### config.mk
export PLATFORM = ihp-sg13g2
export DESIGN_NAME = plru4_alloc_ctrl
export DESIGN_NICKNAME = d
export VERILOG_FILES = /design/src/rtl/gnrl_plru_pkg.sv /design/src/rtl/plru4_tree_logic.sv /design/src/rtl/plru4_alloc_ctrl.sv
export SDC_FILE = /design/constraint.sdc
export NUM_CORES = 1
export LEC_CHECK = 0
export BUFFER_PORTS_ARGS = -buffer_cell sg13g2_buf_2
export CORE_MARGIN = 25
export CORE_UTILIZATION = 47
export DETAILED_ROUTE_END_ITERATION = 16
export GPL_TIMING_DRIVEN = 1
export PLACE_DENSITY = 0.65
export SLEW_MARGIN = 20
export SYNTH_ARGS = -nofsm -noshare
export SYNTH_HDL_FRONTEND = slang
export SYNTH_HIERARCHICAL = 1
export SYNTH_SLANG_ARGS = --single-unit
### constraint.sdc
create_clock -name clk -period 3.23 [get_ports clk]
set_input_delay 0.1615 -clock clk [delete_from_list [all_inputs] [get_ports clk]]
set_output_delay 0.1615 -clock clk [all_outputs]
set_load 0.005 [all_outputs]
### src/rtl/gnrl_plru_pkg.sv
// Shared encodings for 4-way tree-PLRU allocation: FSM states, per-set state
// types and the victim/touch helper functions.
package gnrl_plru_pkg;

    // Allocation FSM states
    localparam logic [1:0] ST_IDLE = 2'd0;
    localparam logic [1:0] ST_LOOK = 2'd1;
    localparam logic [1:0] ST_WAIT = 2'd2;

    // p[0] picks the half, p[1] the leaf in ways 0/1, p[2] the leaf in ways 2/3
    typedef logic [2:0] plru_t;
    typedef logic [3:0] vmask_t;

    // Lowest invalid way wins; only a fully valid set falls back to the tree.
    function automatic logic [1:0] plru_victim(input plru_t p, input vmask_t v);
        logic [1:0] w;
        if (!v[0])      w = 2'd0;
        else if (!v[1]) w = 2'd1;
        else if (!v[2]) w = 2'd2;
        else if (!v[3]) w = 2'd3;
        else if (!p[0]) w = p[1] ? 2'd1 : 2'd0;
        else            w = p[2] ? 2'd3 : 2'd2;
        return w;
    endfunction

    // Point the tree away from the touched way; the other leaf is untouched.
    function automatic plru_t plru_touch(input plru_t p, input logic [1:0] w);
        plru_t n;
        n    = p;
        n[0] = ~w[1];
        if (!w[1]) n[1] = ~w[0];
        else       n[2] = ~w[0];
        return n;
    endfunction

endpackage

### src/rtl/plru4_tree_logic.sv
// Combinational 4-way PLRU tree: victim selection for one set and the
// tree bits that result from touching a given way.
module plru4_tree_logic
    import gnrl_plru_pkg::*;
(
    input  plru_t      p,
    input  vmask_t     v,
    input  logic [1:0] way,
    output logic [1:0] vict_way,
    output plru_t      p_nxt
);

    assign vict_way = plru_victim(p, v);
    assign p_nxt    = plru_touch(p, way);

endmodule

### src/rtl/plru4_alloc_ctrl.sv
// Miss allocation controller for a 4-way set-associative cache with
// tree-PLRU replacement. A miss is latched, the victim is chosen one cycle
// later from the set's current state, and held until the refill is acked.
module plru4_alloc_ctrl
    import gnrl_plru_pkg::*;
#(
    parameter int SETS  = 16,
    parameter int SET_W = 4
) (
    input  logic             clk,
    input  logic             rst_n,
    input  logic             i_hit_vld,
    input  logic [SET_W-1:0] i_hit_set,
    input  logic [1:0]       i_hit_way,
    input  logic             i_miss_vld,
    input  logic [SET_W-1:0] i_miss_set,
    output logic             o_miss_rdy,
    output logic             o_vict_vld,
    output logic [SET_W-1:0] o_vict_set,
    output logic [1:0]       o_vict_way,
    input  logic             i_vict_ack,
    input  logic             i_inv_vld,
    input  logic [SET_W-1:0] i_inv_set,
    input  logic [1:0]       i_inv_way,
    input  logic             i_flush
);

    logic [1:0]       state_q;
    logic             rdy_q;
    logic [SET_W-1:0] set_q;
    logic [1:0]       vict_way_q;

    plru_t  p_q [SETS];
    vmask_t v_q [SETS];
    plru_t  p_n [SETS];
    vmask_t v_n [SETS];

    logic       miss_fire;
    logic       ack_fire;
    logic [1:0] look_vict;
    plru_t      ack_p;

    assign miss_fire = i_miss_vld & rdy_q;
    assign ack_fire  = (state_q == ST_WAIT) & i_vict_ack;

    // The latched set serves both the LOOK victim pick and the ack touch,
    // since the set register does not move between LOOK and the ack.
    plru4_tree_logic u_tree (
        .p        (p_q[set_q]),
        .v        (v_q[set_q]),
        .way      (vict_way_q),
        .vict_way (look_vict),
        .p_nxt    (ack_p)
    );

    // Per-set next state: ack fill+touch first, then hit touch, then invalidate.
    always_comb begin
        for (int s = 0; s < SETS; s++) begin
            p_n[s] = p_q[s];
            v_n[s] = v_q[s];
            if (ack_fire && set_q == SET_W'(s)) begin
                v_n[s][vict_way_q] = 1'b1;
                p_n[s]             = ack_p;
            end
            // A hit on a way that is not valid carries no recency information.
            if (i_hit_vld && i_hit_set == SET_W'(s) && v_n[s][i_hit_way])
                p_n[s] = plru_touch(p_n[s], i_hit_way);
            if (i_inv_vld && i_inv_set == SET_W'(s))
                v_n[s][i_inv_way] = 1'b0;
        end
    end

    // Per-set state array; flush and reset both wipe it.
    always_ff @(posedge clk) begin
        for (int s = 0; s < SETS; s++) begin
            if (!rst_n || i_flush) begin
                p_q[s] <= '0;
                v_q[s] <= '0;
            end else begin
                p_q[s] <= p_n[s];
                v_q[s] <= v_n[s];
            end
        end
    end

    // Allocation FSM and held victim; ready is registered so it stays low in reset.
    always_ff @(posedge clk) begin
        if (!rst_n) begin
            state_q    <= ST_IDLE;
            rdy_q      <= 1'b0;
            set_q      <= '0;
            vict_way_q <= '0;
        end else if (i_flush) begin
            state_q    <= ST_IDLE;
            rdy_q      <= 1'b1;
            set_q      <= '0;
            vict_way_q <= '0;
        end else begin
            case (state_q)
                ST_IDLE: begin
                    rdy_q <= 1'b1;
                    if (miss_fire) begin
                        set_q   <= i_miss_set;
                        state_q <= ST_LOOK;
                        rdy_q   <= 1'b0;
                    end
                end
                ST_LOOK: begin
                    vict_way_q <= look_vict;
                    state_q    <= ST_WAIT;
                end
                ST_WAIT: begin
                    if (i_vict_ack) begin
                        state_q <= ST_IDLE;
                        rdy_q   <= 1'b1;
                    end
                end
                default: begin
                    state_q <= ST_IDLE;
                    rdy_q   <= 1'b1;
                end
            endcase
        end
    end

    assign o_miss_rdy = rdy_q;
    assign o_vict_vld = (state_q == ST_WAIT);
    assign o_vict_set = set_q;
    assign o_vict_way = vict_way_q;

endmodule

==> run_results.csv, run 1 <==
group,metric,value,unit
power,p_int,3.64,mW
power,switching_power,0.747,mW
sta,setup_viol,0,
drt,drtAntennaViolNets,0,
synth,dominantRegCellSynth,"dfrbpq_1",
global_routing,grt.total_usage,9.56,%
floorplan,core,32100,um2
cts,postCtsSetupBuffers,0,
synth,yosys.area.top_type_share,39.5,%
sta,drv_slew,0,
power,switching_share,17.0,%
sta,slew_headroom,80.5,%
synth,synth_area_leaders,"dfrbpq_1, mux4_1, a21oi_1",
power,seq_power_share,48.0,%
synth,syn_inst,978,
power,p_leak,968,nW
worst_setup_path,cp.required,3480,ps
floorplan,die_area,53700,um2
sta,setup_tns,0,ps
cts,cts_resized,0,
finish,nFillCells,1810,
worst_setup_path,crit_type,"register to register",
cts,cts-root-buf,"buf_8",
worst_setup_path,arrival,2320,ps
cts,htreeDepth,5,
finish,syn2layout_area_growth,15.7,%
synth,synth_area,15500,um2
finish,regArea,6120,um2
global_routing,grt_max_degree,17,
drt,wirelength,39.1,mm
synth,ys_top_cells_by_count,"dfrbpq_1, a21oi_1, nor2_1, o21ai_1, nand2_1",
worst_setup_path,crit_path_max_fanout,8,
worst_setup_path,crit_slowest_cell,"dfrbpq_1",
sta,drv_fanout,1,
floorplan,rows,47,
sta,hold_viol_final,0,
synth,ys_ff_latch,125,
sta,fin_crit_sh,64.1,%
placed_design,dpl.hpwl,31.2,mm
worst_setup_path,max_stage_delay,360,ps
sta,tightest_slew,489,ps
floorplan,start_util,48.3,%
global_routing,overflow,0,
drt,dr_total_vias,7840,
synth,synth_largest_area_cell,"dfrbpq_1",
cts,ctsHoldBuffers,5,
cts,clkSinkCount,125,
drt,route.metal4.wl,2.32,mm
drt,avgRoutedWirePerCell,33.3,um
worst_setup_path,start_kind,"register",
power,ir_drop,5.29,mV
finish,drive_gt1_share,9.36,%
placed_design,port_buffers,30,
global_routing,grt_antenna_before_repair,0,
placed_design,gp_congestion,0.551,
synth,yosysSeqAreaShare,39.5,%
finish,multi_input_area,8400,um2
run,maxCapViolCount,0,
finish,layout.nets,1197,
synth,synth_warnings,4,
cts,numCtsBuffers,49,
drt,firstDrtPassIters,4,
sta,fin_worst_skew,7.93,ps
synth,syn_area_per_cell,15.9,um2
power,power_frac_comb,4.7,%
global_routing,first_global_vias,8080,
status,status,"finished with violations",
finish,diodes,0,
cts,clk_pin_slew,20,ps
worst_hold_path,hold_start,"i_miss_set[0]",
cts,clk_latency,370,ps
synth,synthMostInstantiatedCell,"dfrbpq_1",
power,power.total,4.39,mW
status,violations,"max-fanout violations",
worst_setup_path,path_cells,"buf_1 > mux4_1 > mux4_1 > nand2_1 > o21ai_1 > buf_1 > a21oi_1 > mux2_1 > nor2_1",
floorplan,pin_count,31,
global_routing,grt_pass1_wl,57.8,mm
cts,cts_tree,"done",
power,power.share.clock,47.3,%
drt,drtIter0Drc,549,
synth,ys_types,34,
worst_setup_path,worstSetupEndpointType,"register",
sta,rsz0062_at_grt,"false",
worst_hold_path,hp-class,"primary input to register",
floorplan,die_w,232,um
sta,finalCriticalPeriod,2070,ps
drt,wl_metal2,19.0,mm
floorplan,nWellTaps,0,
drt,via_per_inst,6.67,
power,p_per_area,245,nW/um2
drt,route.metal3.wl,17.8,mm
cts,cts_buffer_depth,3,
drt,drcViolationCount,0,
floorplan,die_h,232,um
sta,fmax,483,MHz
## power by group through the flow
| stage | combinational [mW] | sequential, mW | clock [mW] |
|---|---|---|---|
| final | 0.206 | 2.11 | 2.08 |
| after global routing | 0.223 | 2.11 | 2.18 |
| after CTS | 0.199 | 2.11 | 2.09 |
| after detailed placement | 0.194 | 2.12 | 0 |
| after global placement | 0.194 | 2.12 | 0 |
| after floorplan | 0.143 | 2.12 | 0 |
## final timing paths
check,endpoint,slack [ps],cells past startpoint
worst max-delay path,p_q[15][2],1160,9
worst min-delay path,register,30,3
worst max register to register,p_q[15][2],1160,9
worst min register to register,v_q[10][2],300,2
## final cells by class
type,count,share of cell area (%)
Clock buffer,49,8.38
Clock inverter,3,0.0910
Multi-Input combinational cell,744,46.8
Timing Repair Buffer,108,4.93
Inverter,21,0.637
Sequential cell,125,34.1
Tie cell,125,5.05
## metrics by stage
stage | worst slack, ps | hold slack (ps) | area (um2) | utilization, % | cells
after floorplan | 1480 | 251 | 16400 | - | 1102
after global placement | 1180 | 290 | 16400 | 50.9 | 1118
after detailed placement | 1150 | 290 | 16400 | 50.9 | 1118
after CTS | 1140 | 7.38 | 18000 | 55.8 | 1175
after global routing | 994 | 11.3 | 18000 | 55.8 | 1175
final | 1160 | 28.3 | 18000 | 55.8 | 1175
## placed cells by master, fill, tap and decap left out, drive strengths merged
cell type and n:
buf 152, nor2 126, dfrbpq 125, tiehi 125
a21oi 125, o21ai 85, nand2 70, mux2 55
nand2b 45, nor2b 43, mux4 35, nor3 32
inv 24, a221oi 21, nand3 21, and2 12
a21o 12, nand4 11, or2 10, and3 9
a22oi 7, and4 6, nor4 6, nand3b 5
dlygate4sd3 5, or3 4, or4 4
## logic make-up (layout without fill, tap and decap cells)
kind of cell / after synthesis / in the layout / share of synthesized area [%]
AO/OA/AOI/OAI: 250 / 250 / 15.9
flip-flops: 125 / 125 / 39.5
other: 1 / 125 / 0.0468
buffers and inverters: 108 / 181 / 6.32
AND/OR/NAND/NOR: 404 / 404 / 23.2
multiplexers: 90 / 90 / 15.0
## flip-flops by register name, summed over array words and instances, names as in the netlist, named ones only
name / cells
p_q: 48
state_q: 2
o_vict_set: 4
v_q: 64
o_vict_way: 2
o_miss_rdy: 1
## critical path, delay by kind of cell, from the launching register on
family                 cells  cell delay, ps
AOI/OAI and AO/OA          2             360
and+or+nand+nor            2              80
buffers and inverters      2             530
muxes                      3             630
DFF                        1             360
## routing by layer
layer	vias up	global-route usage, %	part of all wire (%)
Metal5	-	0	0.051
Metal3	287	15.8	46
Metal4	4	0.705	5.9
Metal2	3683	22.5	48
Metal1	3866	-	-
Power figures use the tool's default switching activity.
==> run 2: changes to the inputs <==
PLACE_DENSITY = 0.68   (was 0.65)
clock period = 1.7 ns   (was 3.23 ns; I/O delays follow)
==> run_results.csv, run 2 (synthesis results as in run 1) <==
group,metric,value,unit
status,status,"finished with violations",
status,violations,"max-fanout violations",
drt,route.metal4.wl,3.00,mm
run,maxCapViolCount,0,
placed_design,port_buffers,30,
power,ir_drop,18.3,mV
placed_design,gp_congestion,0.541,
cts,clk_pin_slew,30,ps
cts,cts_buffer_depth,3,
placed_design,dp_cells,1186,
global_routing,grt.total_usage,9.60,%
finish,nFillCells,1743,
cts,cts_tree,"done",
global_routing,grt_pass1_wl,58.3,mm
worst_hold_path,hold_start,"i_inv_way[0]",
worst_setup_path,crit_type,"register to register",
sta,fin_worst_skew,9.99,ps
finish,drive_gt1_share,11.6,%
finish,regArea,6130,um2
sta,tightest_slew,417,ps
worst_setup_path,start_kind,"register",
sta,finalCriticalPeriod,1610,ps
floorplan,die_w,232,um
worst_setup_path,crit_path_max_fanout,8,
worst_setup_path,worst_r2r_path_depth,9,
floorplan,pin_count,31,
finish,final_cell_mix,"tiehi, dfrbpq_1, a21oi_1",
drt,drtIter0Drc,538,
drt,wl_metal2,18.7,mm
drt,route.metal3.wl,17.6,mm
global_routing,grt_antenna_before_repair,0,
finish,syn2layout_area_growth,20.5,%
cts,clk_latency,380,ps
power,p_per_area,447,nW/um2
sta,drv_slew,0,
finish,instances_no_fill,1249,
drt,wirelength,39.4,mm
finish,multi_input_area,8400,um2
worst_setup_path,arrival,1860,ps
worst_setup_path,worstSetupEndpointType,"register",
cts,htreeDepth,5,
finish,layout_commonest_cell,"tiehi",
cts,cts-root-buf,"buf_8",
sta,rsz0062_at_grt,"false",
floorplan,die_h,232,um
floorplan,nWellTaps,0,
floorplan,core,32100,um2
worst_setup_path,crit_top_cell,"mux4_1",
placed_design,dpl.hpwl,31.5,mm
floorplan,start_util,48.3,%
worst_setup_path,cp.required,1950,ps
global_routing,first_global_vias,8244,
worst_setup_path,max_stage_delay,260,ps
sta,slew_headroom,83.4,%
worst_setup_path,crit_slowest_cell,"dfrbpq_2",
worst_setup_path,worstReg2RegEnd,"p_q[15][2]",
sta,setup_viol,0,
drt,dr_total_vias,8161,
global_routing,overflow,0,
drt,firstDrtPassIters,5,
cts,clkSinkCount,125,
finish,layout.nets,1271,
cts,numCtsBuffers,49,
floorplan,die_area,53700,um2
worst_setup_path,crit_end,"p_q[15][2]",
sta,hold_slack,56.5,ps
drt,via_per_inst,6.53,
finish,utilization,58.2,%
drt,drtAntennaViolNets,0,
worst_setup_path,ff2ff_setup_slack,90,ps
sta,drv_fanout,1,
finish,diodes,0,
drt,avgRoutedWirePerCell,31.5,um
sta,fin_crit_sh,94.8,%
finish,regMostFlops,"v_q",
floorplan,rows,47,
sta,hold_viol_final,0,
global_routing,grt_max_degree,17,
sta,fmax,620,MHz
finish,largest_reg_flops,64,
drt,drcViolationCount,0,
power,p_leak,939,nW
worst_setup_path,path_cells,"buf_8 > mux4_1 > mux4_1 > nand2_1 > o21ai_1 > buf_2 > a21oi_1 > mux2_1 > nor2_1",
worst_hold_path,hp-class,"primary input to register",
==> run 2: layout make-up <==
| class | instances | area share [%] |
|---|---|---|
| tie | 125 | 4.85 |
| timing repair buffer | 182 | 8.70 |
| clock buffer | 49 | 8.04 |
| clock inverter | 3 | 0.0873 |
| multi-input combinational | 744 | 44.9 |
| inverter | 21 | 0.611 |
| sequential | 125 | 32.8 |
==> run 2: worst min-delay path by stage <==
stage	end	slack, ps	cells past startpoint
detailed placement	o_miss_rdy	250	2
finish	v_q[7][1]	60	4
CTS	v_q[7][1]	30	4
global placement	o_miss_rdy	250	2
global route	p_q[11][0]	60	3
floorplan	o_miss_rdy	170	1
==> run 2: critical path, delay by kind of cell, from the launching register on <==
| family | cells | cell delay [ps] |
|---|---|---|
| AO/OA/AOI/OAI | 2 | 200 |
| buffers and inverters | 2 | 290 |
| flip-flops | 1 | 260 |
| multiplexers | 3 | 630 |
| AND/OR/NAND/NOR | 2 | 90 |
==> run 2: where the power goes <==
| group | internal (mW) | switching (mW) |
|---|---|---|
| sequential | 4.00 | 0.00802 |
| combinational | 0.155 | 0.261 |
| clock | 2.79 | 1.15 |
| total | 6.94 | 1.42 |
==> run 2: per-layer routing <==
metal   vias to the layer above  share of wire (%)  GRT usage (%)
Metal1                     4014                  -              -
Metal2                     3809                 47           22.8
Metal3                      332                 45           15.6
Metal4                        6                7.6          0.889
Metal5                        -              0.071              0
==> run 2: what timing repair did <==
item / in CTS / in global routing
hold buffers: 8 / 0
setup buffers: 0 / 3
resized for setup: 3 / 7
hold endpoints to repair: 11 / 0
endpoints found under the setup margin: 28 / 26
pin swaps: 0 / 5
==> run 2: stage by stage <==
step / power, mW / setup slack, ps / setup TNS [ps] / cell area, um2
after detailed placement: 4.42 / -53.3 / -257 / 17000
after CTS: 8.38 / 10.0 / 0 / 18600
after global placement: 4.42 / -57.7 / -155 / 17000
after floorplan: 4.30 / 18.4 / 0 / 16400
after global routing: 8.60 / 1.85 / 0 / 18700
final: 8.37 / 88.2 / 0 / 18700
==> run 3: changes to the inputs <==
PLACE_DENSITY = default   (was 0.68)
PLACE_DENSITY_LB_ADDON = 0.3   (was default)
==> run_results.csv, run 3 (synthesis results as in run 1) <==
group,metric,value,unit
finish,drive_gt1_share,11.9,%
sta,drv_fanout,1,
cts,clk_latency,380,ps
floorplan,pin_count,31,
cts,numCtsBuffers,49,
worst_setup_path,cp_top_family,"simple AND/OR/NAND/NOR gates",
floorplan,die_h,232,um
drt,wirelength,39.4,mm
sta,hold_slack,69.0,ps
drt,drcViolationCount,0,
worst_setup_path,arrival,1890,ps
finish,regMostFlops,"v_q",
power,ir_drop,12.3,mV
finish,final_cell_mix,"tiehi, dfrbpq_1, a21oi_1",
worst_setup_path,worstSetupEndpointType,"register",
status,status,"finished with violations",
floorplan,core,32100,um2
sta,fmax,607,MHz
global_routing,grt_max_degree,17,
status,violations,"max-fanout violations",
drt,via_per_inst,6.66,
floorplan,nWellTaps,0,
run,maxCapViolCount,0,
worst_setup_path,crit_path_max_fanout,8,
cts,cts_tree,"done",
finish,syn2layout_area_growth,20.2,%
sta,slew_headroom,82.4,%
global_routing,grt_pass1_wl,58.2,mm
finish,largest_reg_flops,64,
drt,avgRoutedWirePerCell,31.8,um
sta,drv_slew,0,
worst_hold_path,hp-class,"primary input to register",
sta,setup_tns,0,ps
finish,regArea,6130,um2
placed_design,port_buffers,30,
sta,hold_viol_final,0,
finish,multi_input_area,8420,um2
worst_setup_path,cp.required,1940,ps
worst_setup_path,max_stage_delay,280,ps
floorplan,die_area,53700,um2
global_routing,grt_antenna_before_repair,0,
cts,clk_pin_slew,20,ps
worst_setup_path,crit_top_cell,"or2_1",
finish,diodes,0,
global_routing,grt.total_usage,9.58,%
finish,layout.nets,1262,
cts,cts_buffer_depth,3,
worst_setup_path,crit_buf_inv,1,
sta,tightest_slew,442,ps
placed_design,dpl.hpwl,31.3,mm
cts,cts-root-buf,"buf_8",
floorplan,start_util,48.3,%
floorplan,rows,47,
global_routing,overflow,0,
power,p_per_area,449,nW/um2
worst_setup_path,path_cells,"buf_4 > or2_1 > or2_1 > a221oi_1 > nand4_1 > nand3b_1 > a21oi_1",
worst_setup_path,start_kind,"register",
worst_setup_path,crit_type,"register to register",
cts,htreeDepth,5,
drt,firstDrtPassIters,5,
finish,nFillCells,1755,
drt,drtIter0Drc,614,
global_routing,first_global_vias,8190,
sta,finalCriticalPeriod,1650,ps
drt,dr_total_vias,8264,
placed_design,gp_congestion,0.557,
sta,fin_worst_skew,8.93,ps
sta,fin_crit_sh,97.0,%
cts,clkSinkCount,125,
worst_setup_path,crit_slowest_cell,"nand4_1",
finish,layout_commonest_cell,"tiehi",
sta,setup_viol,0,
power,p_leak,936,nW
drt,drtAntennaViolNets,0,
floorplan,die_w,232,um
[run 3: area by class of cell]
cell class	instances	area share, %
Multi-Input combinational cell	744	45.2
Tie cell	125	4.87
Timing Repair Buffer	173	8.35
Clock buffer	49	8.07
Inverter	21	0.613
Clock inverter	3	0.0876
Sequential cell	125	32.9
[run 3: worst min-delay path: cells and delay by family]
kind | cells | cell delay (ps)
simple gates | 2 | 130
buf+inv | 1 | 80
compound gates | 1 | 80
[run 3: layer usage]
layer | routed length [um] | global-route usage (%) | vias up
Metal1 | - | - | 4016
Metal2 | 18800 | 22.7 | 3814
Metal3 | 17300 | 15.5 | 415
Metal4 | 3150 | 0.977 | 19
Metal5 | 166 | 0 | -
[run 3: repair_timing]
action | 4_1_cts | 5_1_grt
pin swaps | 0 | 5
hold buffers | 7 | 0
resized for setup | 3 | 5
cloned | 0 | 0
endpoints found under the hold margin | 10 | 0
setup endpoints to repair | 2 | 36
setup buffers | 0 | 8
[run 3: where the power goes]
group          internal (mW)  switching, mW
Combinational          0.153          0.261
Sequential              4.00        0.00790
Clock                   2.79           1.17
Total                   6.94           1.43
[run 3: per-stage QoR]
step,power (mW),area [um2],setup WS [ps],utilization (%),instances
floorplan,4.30,16400,18.4,-,1102
global placement,4.42,16900,-55.2,52.5,1173
detailed placement,4.42,16900,-58.4,52.5,1173
CTS,8.36,18500,7.94,57.6,1232
global route,8.57,18600,-23.9,58.0,1240
finish,8.38,18600,51.7,58.0,1240
[run 3: path summary, 6_finish.rpt]
path                            cells after the start          to  slack (ps)          start
worst max-delay path                                7   p_q[4][1]          50  o_vict_set[1]
worst min-delay path                                4   v_q[7][2]          70   i_inv_way[1]
worst max register to register                      7   p_q[4][1]          50  o_vict_set[1]
worst min register to register                      2  v_q[10][3]         300     v_q[10][3]
